==> src/rtl/parking_lot_controller_if.sv <==
// ---------------------------------------------------------------------------
// parking_lot_controller_if
// Bundles the gate-sensor/keypad requests and the status returned to the
// display and billing logic. Every signal here is synchronous to the
// controller's clk.
//   master : front-end side. Drives enter_req, exit_req and exit_number.
//   slave  : controller side. Drives entry_ready, enter_ack, enter_slot,
//            gate_open, park_location, free_count, full, empty, err_full
//            and err_exit.
// NUM_SLOTS must match the NUM_SLOTS of the controller attached to it.
// ---------------------------------------------------------------------------
interface parking_lot_controller_if #(
  parameter int NUM_SLOTS = 8
);
  localparam int IDX_W = $clog2(NUM_SLOTS);

  // Requests from the front-end
  logic             enter_req;
  logic             exit_req;
  logic [IDX_W-1:0] exit_number;

  // Status from the controller
  logic             entry_ready;
  logic             enter_ack;
  logic [IDX_W-1:0] enter_slot;
  logic             gate_open;
  logic [NUM_SLOTS-1:0] park_location;
  logic [IDX_W:0]   free_count;
  logic             full;
  logic             empty;
  logic             err_full;
  logic             err_exit;

  modport master (
    output enter_req, exit_req, exit_number,
    input  entry_ready, enter_ack, enter_slot, gate_open, park_location,
           free_count, full, empty, err_full, err_exit
  );

  modport slave (
    input  enter_req, exit_req, exit_number,
    output entry_ready, enter_ack, enter_slot, gate_open, park_location,
           free_count, full, empty, err_full, err_exit
  );
endinterface

==> src/rtl/parking_lot_controller.sv <==
// ---------------------------------------------------------------------------
// parking_lot_controller
// Keeps a registered occupancy map of NUM_SLOTS spaces, hands the lowest
// free slot to each arriving car, frees slots on exit and runs the
// entry-gate timer.
// Ports:
//   clk    : single clock, rising edge.
//   rst_n  : synchronous active-low reset.
//   bus    : parking_lot_controller_if.slave. Carries the requests and all
//            status outputs.
//   total_entries, peak_occupancy : only present with PARKING_STATS_EN.
// Optional feature macro: PARKING_STATS_EN adds the accepted-entry counter,
// which saturates, and the running peak-occupancy register.
// ---------------------------------------------------------------------------
module parking_lot_controller #(
  parameter  int NUM_SLOTS   = 8,
  parameter  int GATE_CYCLES = 4,
  localparam int IDX_W       = $clog2(NUM_SLOTS)
) (
  input  logic clk,
  input  logic rst_n,
  parking_lot_controller_if.slave bus
`ifdef PARKING_STATS_EN
  ,
  output logic [15:0]    total_entries,
  output logic [IDX_W:0] peak_occupancy
`endif
);

  localparam int CNT_W = (GATE_CYCLES > 1) ? $clog2(GATE_CYCLES) : 1;

  typedef enum logic {ST_IDLE = 1'b0, ST_OPEN = 1'b1} state_t;

  state_t               state_q, state_d;
  logic [CNT_W-1:0]     cnt_q, cnt_d;
  logic [NUM_SLOTS-1:0] map_q, map_d;
  logic [IDX_W:0]       free_count_q, free_count_d;
  logic                 full_q, full_d, empty_q, empty_d;
  logic                 ack_q, ack_d, err_full_q, err_full_d, err_exit_q, err_exit_d;
  logic [IDX_W-1:0]     slot_q, slot_d;

  logic [NUM_SLOTS-1:0] exit_onehot;
  logic [NUM_SLOTS-1:0] map_after_exit;
  logic                 exit_ok, entry_ok, free_found;
  logic [IDX_W-1:0]     alloc_idx;

  // One-hot decode of the slot being vacated
  for (genvar gi = 0; gi < NUM_SLOTS; gi++) begin : g_exit_dec
    assign exit_onehot[gi] = (bus.exit_number == IDX_W'(gi));
  end

  always_comb begin
    state_d        = state_q;
    cnt_d          = cnt_q;
    ack_d          = 1'b0;
    err_full_d     = 1'b0;
    err_exit_d     = 1'b0;
    slot_d         = slot_q;
    entry_ok       = 1'b0;
    free_found     = 1'b0;
    alloc_idx      = '0;

    // Exit goes first so a slot freed this cycle can be reallocated at once.
    exit_ok        = bus.exit_req && ((map_q & exit_onehot) != '0);
    err_exit_d     = bus.exit_req && !exit_ok;
    map_after_exit = exit_ok ? (map_q & ~exit_onehot) : map_q;

    // Scan high to low so the last hit wins: that is the lowest free index.
    for (int i = NUM_SLOTS - 1; i >= 0; i--) begin
      if (!map_after_exit[i]) begin
        free_found = 1'b1;
        alloc_idx  = IDX_W'(i);
      end
    end

    map_d = map_after_exit;

    case (state_q)
      ST_IDLE: begin
        if (bus.enter_req) begin
          if (free_found) begin
            entry_ok          = 1'b1;
            map_d[alloc_idx]  = 1'b1;
            ack_d             = 1'b1;
            slot_d            = alloc_idx;
            state_d           = ST_OPEN;
            cnt_d             = CNT_W'(GATE_CYCLES - 1);
          end else begin
            err_full_d = 1'b1;
          end
        end
      end
      ST_OPEN: begin
        // Entry requests are ignored while the barrier is up.
        if (cnt_q == '0) begin
          state_d = ST_IDLE;
        end else begin
          cnt_d = cnt_q - 1'b1;
        end
      end
      default: state_d = ST_IDLE;
    endcase

    free_count_d = free_count_q + (IDX_W+1)'(exit_ok) - (IDX_W+1)'(entry_ok);
    full_d       = (free_count_d == '0);
    empty_d      = (free_count_d == (IDX_W+1)'(NUM_SLOTS));
  end

  always_ff @(posedge clk) begin
    if (!rst_n) begin
      state_q      <= ST_IDLE;
      cnt_q        <= '0;
      map_q        <= '0;
      free_count_q <= (IDX_W+1)'(NUM_SLOTS);
      full_q       <= 1'b0;
      empty_q      <= 1'b1;
      ack_q        <= 1'b0;
      err_full_q   <= 1'b0;
      err_exit_q   <= 1'b0;
      slot_q       <= '0;
    end else begin
      state_q      <= state_d;
      cnt_q        <= cnt_d;
      map_q        <= map_d;
      free_count_q <= free_count_d;
      full_q       <= full_d;
      empty_q      <= empty_d;
      ack_q        <= ack_d;
      err_full_q   <= err_full_d;
      err_exit_q   <= err_exit_d;
      slot_q       <= slot_d;
    end
  end

  assign bus.entry_ready   = (state_q == ST_IDLE);
  assign bus.gate_open     = (state_q == ST_OPEN);
  assign bus.enter_ack     = ack_q;
  assign bus.enter_slot    = slot_q;
  assign bus.park_location = map_q;
  assign bus.free_count    = free_count_q;
  assign bus.full          = full_q;
  assign bus.empty         = empty_q;
  assign bus.err_full      = err_full_q;
  assign bus.err_exit      = err_exit_q;

`ifdef PARKING_STATS_EN
  logic [15:0]    total_q, total_d;
  logic [IDX_W:0] peak_q, peak_d;
  logic [IDX_W:0] occ_d;

  always_comb begin
    total_d = total_q;
    if (entry_ok && (total_q != 16'hFFFF)) begin
      total_d = total_q + 16'd1;
    end
    occ_d  = (IDX_W+1)'(NUM_SLOTS) - free_count_d;
    peak_d = (occ_d > peak_q) ? occ_d : peak_q;
  end

  always_ff @(posedge clk) begin
    if (!rst_n) begin
      total_q <= '0;
      peak_q  <= '0;
    end else begin
      total_q <= total_d;
      peak_q  <= peak_d;
    end
  end

  assign total_entries  = total_q;
  assign peak_occupancy = peak_q;
`endif

endmodule
==> src/flat_wrapper.sv <==
// flat-port wrapper written by rule: the top's interface ports become plain ports
module parking_lot_controller_flat 
#(
  parameter  int NUM_SLOTS   = 8,
  parameter  int GATE_CYCLES = 4,
  localparam int IDX_W       = $clog2(NUM_SLOTS)
)
  (clk, rst_n, bus_enter_req, bus_exit_req, bus_exit_number, bus_entry_ready, bus_enter_ack, bus_enter_slot, bus_gate_open, bus_park_location, bus_free_count, bus_full, bus_empty, bus_err_full, bus_err_exit);
  parking_lot_controller_if #(.NUM_SLOTS(NUM_SLOTS)) bus_i ();
  input  logic clk;
  input  logic rst_n;
  input wire logic [$bits(bus_i.enter_req)-1:0] bus_enter_req;
  input wire logic [$bits(bus_i.exit_req)-1:0] bus_exit_req;
  input wire logic [$bits(bus_i.exit_number)-1:0] bus_exit_number;
  output wire logic [$bits(bus_i.entry_ready)-1:0] bus_entry_ready;
  output wire logic [$bits(bus_i.enter_ack)-1:0] bus_enter_ack;
  output wire logic [$bits(bus_i.enter_slot)-1:0] bus_enter_slot;
  output wire logic [$bits(bus_i.gate_open)-1:0] bus_gate_open;
  output wire logic [$bits(bus_i.park_location)-1:0] bus_park_location;
  output wire logic [$bits(bus_i.free_count)-1:0] bus_free_count;
  output wire logic [$bits(bus_i.full)-1:0] bus_full;
  output wire logic [$bits(bus_i.empty)-1:0] bus_empty;
  output wire logic [$bits(bus_i.err_full)-1:0] bus_err_full;
  output wire logic [$bits(bus_i.err_exit)-1:0] bus_err_exit;
  assign bus_i.enter_req = bus_enter_req;
  assign bus_i.exit_req = bus_exit_req;
  assign bus_i.exit_number = bus_exit_number;
  assign bus_entry_ready = bus_i.entry_ready;
  assign bus_enter_ack = bus_i.enter_ack;
  assign bus_enter_slot = bus_i.enter_slot;
  assign bus_gate_open = bus_i.gate_open;
  assign bus_park_location = bus_i.park_location;
  assign bus_free_count = bus_i.free_count;
  assign bus_full = bus_i.full;
  assign bus_empty = bus_i.empty;
  assign bus_err_full = bus_i.err_full;
  assign bus_err_exit = bus_i.err_exit;
  parking_lot_controller #(.NUM_SLOTS(NUM_SLOTS), .GATE_CYCLES(GATE_CYCLES)) u_core (.clk(clk), .rst_n(rst_n), .bus(bus_i));
endmodule
==> config.mk <==
export PLATFORM = asap7
export DESIGN_NAME = parking_lot_controller_flat
export DESIGN_NICKNAME = d
export VERILOG_FILES = /design/src/rtl/parking_lot_controller_if.sv /design/src/rtl/parking_lot_controller.sv /design/src/flat_wrapper.sv
export SDC_FILE = /design/constraint.sdc
export NUM_CORES = 1
export LEC_CHECK = 0
export ABC_AREA = 1
export BUFFER_PORTS_ARGS = -buffer_cell BUFx2_ASAP7_75t_R
export CAP_MARGIN = 20
export CELL_PAD_IN_SITES_DETAIL_PLACEMENT = 0
export CELL_PAD_IN_SITES_GLOBAL_PLACEMENT = 1
export CORE_MARGIN = 1.5
export CORE_UTILIZATION = 48
export CORNER = TC
export CTS_BUF_LIST = BUFx4_ASAP7_75t_R BUFx8_ASAP7_75t_R BUFx16f_ASAP7_75t_R
export DETAILED_ROUTE_END_ITERATION = 6
export PLACE_DENSITY = 0.95
export SLEW_MARGIN = 40
export SYNTH_ARGS = -nofsm -noshare
export SYNTH_HDL_FRONTEND = slang
export SYNTH_SLANG_ARGS = --single-unit
==> constraint.sdc <==
# times in ps, capacitances in fF
create_clock -name clk -period 1150 [get_ports clk]
set_input_delay 57.5 -clock clk [delete_from_list [all_inputs] [get_ports clk]]
set_output_delay 57.5 -clock clk [all_outputs]
set_load 2 [all_outputs]
==> impl_metrics.ini, run 1 <==
[status]
status = complete, no violations

[routing]
firstDrtPassIters = 4
wl_m4_um = 37
via_per_inst = 5.83
wirelength_um = 440
drt_iter0_drc = 4
post_drt_wl_per_cell_um = 1.48
drc_errors = 0
vias = 1736
dr_wl_m3_um = 212
ant_nets = 0
drt-m2-wl_um = 180

[power]
p_leak_nw = 22.5
sw_frac_of_total = 0.374
p_sw_uw = 26.1
power.density_mw_per_mm2 = 2420
vdd_drop_max_mv = 0.552
comb_power_share = 0.388
power_frac_clock = 0.177
p_int_uw = 43.5
p_seq_frac = 0.435

[clock_tree]
clockBufferDepth = 2
cts_root_buffer = BUFx4
cts_tree = built
cts_setup_buffers = 0
clk_pin_slew_ps = 27
clkLatencyLatePin_ps = 55
cts.sinks = 23
cts-buffers-inserted = 3
cts_resized = 0
h-tree-depth = 1
ctsHoldBuffers = 0

[setup_path]
critPathMaxFanout = 11
crit_path_end_kind = register
critPathArrivalTime_ps = 566
required_ps = 1198
reg2reg_from = u_core.bus.park_location[6]$_SDFF_PN0_
r2r_cells = 15
start_kind = primary input
critPathKind = in -> reg
r2r_end = u_core.bus.full$_SDFF_PN0_
r2r_slack_ps = 643

[layout]
stdcell_count = 298
n_fill_cell = 322
final_nets = 255
antennaDiodeCount = 0
drive_gt1_frac = 0.268
area.growth.synth_to_final_pct = 12.2

[sta]
setup_viol = 0
tightest_slew_ps = 126
min_period_ps = 518
fin_crit_sh = 0.451
drv_slew = 0
final_hold_viol_count = 0
max-slew-margin-rel = 0.605
timing.clock.skew_ps = 4.15
fmax_ghz = 1.93
finalSetupTns_ps = 0
rsz0062_at_grt = no
fin_ws_ps = 632

[synthesis]
ys_seq_area_frac = 0.262
ys_top_cells_by_area = DFFHQNx1, NOR2x1, AOI21x1
ys.flop_type = DFFHQNx1
async_reset_ff_frac = 0
synth_comb_area_leader = simple AND/OR/NAND/NOR gates
syn-instance-count = 221
synth_xor_area_frac = 0.0188
avgSynthCellArea_um2 = 0.116
synth_top_area_frac = 0.262
synth_top_cells_by_count = INVx1, NOR2x1, NAND2x1, DFFHQNx1, AOI21x1
yosys_warnings = 1
synth-adder-area-share = 0.00796
synth-simple-area-share = 0.371
yosys.area.top_type = DFFHQNx1
ys_ff_latch = 23
postSynthNetCount = 229
netlist_area_um2 = 25.6
synth_compound_area_frac = 0.231
synth.distinct_cells = 24
synth_most_common_cell = INVx1

[floorplanning]
rows = 26
ioPinCount = 29
die_area_um2 = 106
initial_core_util = 0.501
die_h_um = 10.3
die_width_um = 10.3
core_area_um2 = 51.2

[place]
gp_congestion = 0.551
port_buffers = 28
hpwl_um = 375
dp_cells = 294
place_ws_ps = 571

[flow_run]
maxCapViolCount = 0

[hold_path]
hold_depth = 2
holdCritStartpoint = bus_exit_req
worstHoldEndpoint = u_core.bus.err_exit$_SDFF_PN0_
hp-class = in -> reg

[global_routing]
grt_pass1_wl_um = 748
grt_start_max_net_pins = 14
overflow = 0
grt_usage = 0.0523
grt_pass1_vias = 1715
## power groups by stage
stage	combinational, mW	clock [mW]	sequential [mW]
after floorplan	0.0233	0	0.0308
after global placement	0.0270	0	0.0313
after detailed placement	0.0273	0	0.0313
after CTS	0.0273	0.0125	0.0303
after global routing	0.0286	0.0131	0.0305
final	0.0270	0.0123	0.0303
## worst max-delay path by stage
stage	start	to	slack [ps]	cells after the start
floorplan	bus_exit_number[1]	u_core.bus.empty$_SDFF_PN1_	655	19
global route	bus_exit_number[2]	u_core.bus.full$_SDFF_PN0_	602	19
detailed placement	bus_exit_number[2]	u_core.bus.empty$_SDFF_PN1_	571	19
finish	bus_exit_number[2]	u_core.bus.full$_SDFF_PN0_	632	19
CTS	bus_exit_number[2]	u_core.bus.full$_SDFF_PN0_	632	19
global placement	bus_exit_number[2]	u_core.bus.empty$_SDFF_PN1_	581	19
## registers in the layout, indices dropped and copies added (netlist names)
signal and count:
u_core.bus.enter_ack 1, u_core.bus.err_exit 1, u_core.bus.err_full 1, u_core.bus.free_count 4, u_core.cnt_q 2, u_core.bus.enter_slot 3
u_core.bus.park_location 8, u_core.bus.full 1, u_core.bus.gate_open 1, u_core.bus.empty 1
## cell families after synthesis
group / Yosys count
buffers and inverters: 51
adder cells (fa/ha/maj): 1
XOR/XNOR: 3
flip-flops: 23
AO/OA/AOI/OAI: 53
AND/OR/NAND/NOR: 90
## cell type report
class | count | area [µm²] | share of cell area
multi-input combinational | 147 | 16.1 | 0.561
clock buffer | 3 | 0.306 | 0.0106
sequential | 23 | 6.71 | 0.233
inverter | 44 | 2.00 | 0.0695
timing repair buffer | 28 | 2.04 | 0.0710
tap | 52 | 1.52 | 0.0527
clock inverter | 1 | 0.0583 | 0.00203
## placed cells by master, fill, tap and decap left out, types with 3 or more instances in the layout
| cell type | netlist | routed |
|---|---|---|
| NOR3x1 | 6 | 6 |
| AO21x1 | 6 | 6 |
| OAI21x1 | 15 | 15 |
| NOR2x2 | 7 | 7 |
| AND2x2 | 5 | 5 |
| OA21x2 | 8 | 8 |
| NAND2x1 | 24 | 24 |
| NOR2x1 | 32 | 32 |
| XOR2x2 | 3 | 3 |
| INVx2 | 5 | 6 |
| NAND2x2 | 4 | 4 |
| BUFx4 | 0 | 3 |
| INVx1 | 39 | 39 |
| NAND3x1 | 7 | 7 |
| BUFx2 | 3 | 28 |
| AOI21x1 | 21 | 21 |
| DFFHQNx1 | 23 | 23 |
## critical path, stage by stage
cell     delay, ps
BUFx2           41
INVx2           35
NAND2x1         34
NOR2x1          17
NOR2x1          15
NAND2x1         12
OAI21x1         52
OAI21x1         27
NOR2x1          26
NAND2x1         19
OAI21x1         34
NOR2x1          20
OAI21x1         19
INVx1           16
FAx1            59
INVx1           22
NOR2x1          21
NAND2x1         19
NOR3x1          15
## metrics by stage
stage | cell area (µm²) | hold slack (ps) | utilization | total power, mW
global placement | 28.4 | 59.6 | 0.555 | 0.0584
floorplan | 25.6 | 57.7 | - | 0.0541
CTS | 28.8 | 23.1 | 0.562 | 0.0701
detailed placement | 28.4 | 60.6 | 0.555 | 0.0586
global route | 28.8 | 22.7 | 0.562 | 0.0722
finish | 28.8 | 24.3 | 0.562 | 0.0696
## per-layer routing
layer	vias up	track usage	share of wire
M7	-	0	0
M6	0	0	0
M4	13	0.0216	0.084
M5	0	0.0154	0.023
M1	737	-	-
M3	59	0.105	0.48
M2	927	0.112	0.41
No activity file was read; power rests on OpenSTA's default activity.
==> run 2, diff against run 1 <==
- ABC_AREA: 1 -> 0
- CORE_UTILIZATION: 48 -> 39
- PLACE_DENSITY: 0.95 -> 0.86
- clock period: 1150 -> 429 ps (I/O delays scaled with it)
==> impl_metrics.ini, run 2 <==
[floorplanning]
rows = 26
core_area_um2 = 50.4
initial_core_util = 0.403
ioPinCount = 29
die_h_um = 10.2
die_width_um = 10.2
die_area_um2 = 104

[setup_path]
crit_path_end_kind = register
critPathArrivalTime_ps = 456
start_kind = register
critPathKind = reg -> reg
cp-startpoint = u_core.bus.park_location[6]$_SDFF_PN0_
required_ps = 472
critPathMaxFanout = 4
reg2reg_from = u_core.bus.park_location[6]$_SDFF_PN0_

[power]
sw_frac_of_total = 0.306
comb_power_share = 0.373
p_sw_uw = 63.8
vdd_drop_max_mv = 2.20
power_frac_clock = 0.238
p_seq_frac = 0.389
p_leak_nw = 22.9
p_int_uw = 145
power.density_mw_per_mm2 = 8280

[hold_path]
holdCritStartpoint = bus_enter_req
hp-class = in -> reg

[synthesis]
yosys.area.top_type = DFFHQNx1
async_reset_ff_frac = 0
synth_most_common_cell = INVx1
synth_comb_area_leader = compound AO/OA/AOI/OAI gates
ys_seq_area_frac = 0.330
avgSynthCellArea_um2 = 0.122
postSynthNetCount = 175
synth.distinct_cells = 32
yosys_warnings = 1
syn-instance-count = 167
synth_top_area_frac = 0.330
synth-adder-area-share = 0.0101
synth_xor_area_frac = 0.0647
netlist_area_um2 = 20.3
ys.flop_type = DFFHQNx1
synth_compound_area_frac = 0.260
synth_top_cells_by_count = INVx1, DFFHQNx1, AND2x2, AO21x1, NOR2x1
synth-simple-area-share = 0.244
ys_top_cells_by_area = DFFHQNx1, INVx1, OA211x2
ys_ff_latch = 23

[global_routing]
grt_pass1_vias = 1425
grt_usage = 0.0458
grt_pass1_wl_um = 611
grt_start_max_net_pins = 21
overflow = 0

[place]
gp_congestion = 0.494
place_ws_ps = 15.2
dpl_cell_area_um2 = 24.4
hpwl_um = 316
dp_cells = 254
port_buffers = 28

[clock_tree]
cts_resized = 0
cts_setup_buffers = 0
cts_root_buffer = BUFx4
cts.sinks = 23
clockBufferDepth = 2
cts-buffers-inserted = 3
cts_tree = built
h-tree-depth = 1
clkLatencyLatePin_ps = 54
clk_pin_slew_ps = 27

[layout]
drive_gt1_frac = 0.442
final_cell_mix = BUFx2, INVx1, DFFHQNx1, BUFx3
stdcell_count = 260
final_common_cell = BUFx2
antennaDiodeCount = 0
final_util = 0.500
final_nets = 217
stdcell_area_um2 = 25.2
area.growth.synth_to_final_pct = 24.2
largest_reg_flops = 8

[routing]
drc_errors = 0
vias = 1550
wirelength_um = 389
drt_iter0_drc = 31
post_drt_wl_per_cell_um = 1.50
via_per_inst = 5.96
ant_nets = 0
firstDrtPassIters = 2

[sta]
drv_slew = 0
setup_viol = 0
fin_ws_ps = 16.0
max-slew-margin-rel = 0.788
tightest_slew_ps = 67.7
rsz0062_at_grt = no
final_hold_viol_count = 0
fmax_ghz = 2.42
min_period_ps = 413
fin_crit_sh = 0.963
timing.clock.skew_ps = 3.00

[flow_run]
maxCapViolCount = 0

[status]
status = complete, no violations
-- run 2: what timing repair did --
item                                    4_1_cts  5_1_grt
endpoints found under the setup margin        0        0
hold buffers                                  2        0
endpoints found under the hold margin         2        0
-- run 2: worst paths after layout --
kind	end	slack [ps]	depth (start not counted)
hold / removal	u_core.bus.err_full$_SDFF_PP0_	5	3
hold reg to reg	u_core.cnt_q[1]$_SDFFE_PN0P_	74	1
setup reg to reg	u_core.bus.full$_SDFF_PN0_	16	12
setup / recovery	u_core.bus.full$_SDFF_PN0_	16	12
-- run 2: area by class of cell --
type,count,area [µm²]
Fill cell,286,25.2
Multi-Input combinational cell,109,11.8
Clock buffer,4,0.627
Sequential cell,23,6.71
Tap cell,52,1.52
Inverter,30,1.34
Timing Repair Buffer,42,3.24
-- run 2: power by group through the flow --
stage          Clock, mW  Sequential, mW  Combinational (mW)
4_1_cts           0.0503          0.0813              0.0787
3_5_place_dp           0          0.0841              0.0780
6_report          0.0497          0.0812              0.0778
5_1_grt           0.0521          0.0818              0.0816
2_1_floorplan          0          0.0838              0.0640
3_3_place_gp           0          0.0841              0.0778
-- run 2: per-stage QoR --
| step | total power [mW] | hold slack, ps | TNS [ps] |
|---|---|---|---|
| 3_5_place_dp | 0.162 | 51.8 | 0 |
| 2_1_floorplan | 0.148 | 23.3 | -6.22 |
| 4_1_cts | 0.210 | 4.15 | 0 |
| 6_report | 0.209 | 4.90 | 0 |
| 5_1_grt | 0.215 | 3.85 | 0 |
| 3_3_place_gp | 0.162 | 52.1 | 0 |
-- run 2: kinds of logic (layout without fill, tap and decap cells) --
group                    after synthesis  in the layout
AND/OR/NAND/NOR                       54             54
AO/OA/AOI/OAI                         46             46
buffers and inverters                 35             76
flip-flops                            23             23
XOR/XNOR                               8              8
adder cells (fa/ha/maj)                1              1
-- run 2: routing by layer --
metal | up-vias | global-route usage | wire, µm
M5 | 0 | 0.0149 | 19
M6 | 0 | 0 | 0
M3 | 68 | 0.0911 | 180
M2 | 821 | 0.0998 | 156
M7 | - | 0 | 0
M1 | 639 | - | -
M4 | 22 | 0.0167 | 32
-- run 2: worst max-delay path, cell delays in order (launching register included) --
cell and delay [ps]:
DFFHQNx1 66, INVx2 16, OA211x2 34, AO21x1 27
AO21x2 27, OA21x2 30, XNOR2x1 25, AND2x2 25
FAx1 23, XNOR2x2 41, XNOR2x2 30, AND2x2 23
AND4x2 34
==> run 3, diff against run 2 <==
- BUFFER_PORTS_ARGS: -buffer_cell BUFx2_ASAP7_75t_R -> -buffer_cell BUFx3_ASAP7_75t_R
==> impl_metrics.ini, run 3 (synthesized netlist as in run 2, its figures left out) <==
[status]
status = complete, no violations

[floorplanning]
core_area_um2 = 50.4
die_area_um2 = 104
die_h_um = 10.2
die_width_um = 10.2
ioPinCount = 29
initial_core_util = 0.403
rows = 26

[sta]
tightest_slew_ps = 64.4
rsz0062_at_grt = no
min_period_ps = 412
whs_ps = 5.67
fmax_ghz = 2.43
timing.clock.skew_ps = 2.56
fin_crit_sh = 0.960
finalSetupTns_ps = 0
drv_slew = 0
final_hold_viol_count = 0
max-slew-margin-rel = 0.799
setup_viol = 0

[routing]
drc_errors = 0
vias = 1496
drt_iter0_drc = 62
via_per_inst = 5.80
post_drt_wl_per_cell_um = 1.47
wirelength_um = 378
firstDrtPassIters = 2
ant_nets = 0

[power]
p_int_uw = 136
comb_power_share = 0.407
p_seq_frac = 0.412
vdd_drop_max_mv = 1.99
p_sw_uw = 61.7
p_total_uw = 197
p_leak_nw = 23.7
power.density_mw_per_mm2 = 7830
power_frac_clock = 0.182
sw_frac_of_total = 0.312

[setup_path]
crit_path_end_kind = register
required_ps = 471
path_cells = INVx2, OA211x2, AO21x1, AO21x2, OA21x2, XNOR2x1, AND2x2, FAx1, XNOR2x2, XNOR2x2, AND2x2, AND4x2
path_buf_inv = 1
max_stage_delay_ps = 66
r2r_slack_ps = 17
r2r_cells = 12
cp_top_family = compound AO/OA/AOI/OAI gates
start_kind = register
crit_slowest_cell = DFFHQNx1
critPathKind = reg -> reg
r2r_end = u_core.bus.full$_SDFF_PN0_
critPathMaxFanout = 4
reg2reg_from = u_core.bus.park_location[6]$_SDFF_PN0_
critPathArrivalTime_ps = 454

[flow_run]
maxCapViolCount = 0

[layout]
final_common_cell = BUFx3
area.growth.synth_to_final_pct = 24.3
seq_area_um2 = 6.71
antennaDiodeCount = 0
final_cell_mix = BUFx3, INVx1, DFFHQNx1, AND2x2, NOR2x1
largest_reg_flops = 8
final_nets = 215
stdcell_count = 258
stdcell_area_um2 = 25.2
multi_input_area_um2 = 11.8
n_fill_cell = 284
drive_gt1_frac = 0.437

[hold_path]
hold_depth = 3
worstHoldEndpoint = u_core.bus.err_full$_SDFF_PP0_
holdCritStartpoint = bus_enter_req
hp-class = in -> reg

[clock_tree]
cts.sinks = 23
h-tree-depth = 1
clkLatencyLatePin_ps = 53
cts_setup_buffers = 0
cts-buffers-inserted = 3
cts_resized = 0
clockBufferDepth = 2
cts_tree = built
cts_root_buffer = BUFx4
clk_pin_slew_ps = 25

[global_routing]
overflow = 0
grt_usage = 0.0459
grt_start_max_net_pins = 21
grt_pass1_wl_um = 611
grt_pass1_vias = 1424

[place]
hpwl_um = 310
dp_cells = 252
dpl_cell_area_um2 = 24.7
port_buffers = 28
gp_congestion = 0.494
run 3: cell count changes in the layout (fill, tap and decap cells not counted):
cell / change
BUFx2: -28
BUFx3: +26
BUFx16f: -1
BUFx4: +1
run 3: metal layers:
| layer | vias up | global-route usage | wire (µm) |
|---|---|---|---|
| M2 | 785 | 0.102 | 158 |
| M4 | 18 | 0.0215 | 26 |
| M7 | - | 0 | 0 |
| M5 | 0 | 0.00949 | 13 |
| M6 | 0 | 0 | 0 |
| M1 | 635 | - | - |
| M3 | 58 | 0.0895 | 180 |
run 3: per-stage QoR:
| stage | utilization | worst slack [ps] |
|---|---|---|
| after floorplan | - | -6.22 |
| after global placement | 0.489 | 20.0 |
| after detailed placement | 0.489 | 15.3 |
| after CTS | 0.500 | 16.6 |
| after global routing | 0.500 | 5.03 |
| final | 0.500 | 17.2 |
run 3: how the worst max path moves through the flow:
stage | start | endpoint | cells past startpoint
floorplan | u_core.bus.park_location[6]$_SDFF_PN0_ | u_core.bus.full$_SDFF_PN0_ | 13
global placement | u_core.bus.park_location[6]$_SDFF_PN0_ | u_core.bus.full$_SDFF_PN0_ | 12
detailed placement | u_core.bus.park_location[6]$_SDFF_PN0_ | u_core.bus.full$_SDFF_PN0_ | 12
CTS | u_core.bus.park_location[6]$_SDFF_PN0_ | u_core.bus.full$_SDFF_PN0_ | 12
global route | u_core.bus.park_location[6]$_SDFF_PN0_ | u_core.bus.full$_SDFF_PN0_ | 12
finish | u_core.bus.park_location[6]$_SDFF_PN0_ | u_core.bus.full$_SDFF_PN0_ | 12
run 3: power groups by stage:
stage	Combinational, mW	Sequential (mW)	Clock, mW
final	0.0804	0.0813	0.0358
after global routing	0.0846	0.0819	0.0374
after CTS	0.0814	0.0814	0.0362
after detailed placement	0.0808	0.0841	0
after global placement	0.0803	0.0840	0
after floorplan	0.0640	0.0838	0
run 3: worst reg2reg max path, delay by kind of cell (launching register included):
kind            cells  stage delay (ps)
buf+inv             1               17
xor+xnor            3               96
flops               1               66
simple gates        3               82
fa+ha+maj           1               22
compound gates      4              118
run 3: final cells by class:
cell class,count,share of cell area
Tap cell,52,0.0601
Inverter,30,0.0532
Multi-Input combinational cell,109,0.467
Timing Repair Buffer,40,0.138
Sequential cell,23,0.266
Clock buffer,4,0.0162
run 3: repair_timing:
item	4_1_cts	5_1_grt
hold buffers	2	0
setup endpoints to repair	0	0
hold endpoints to repair	2	0
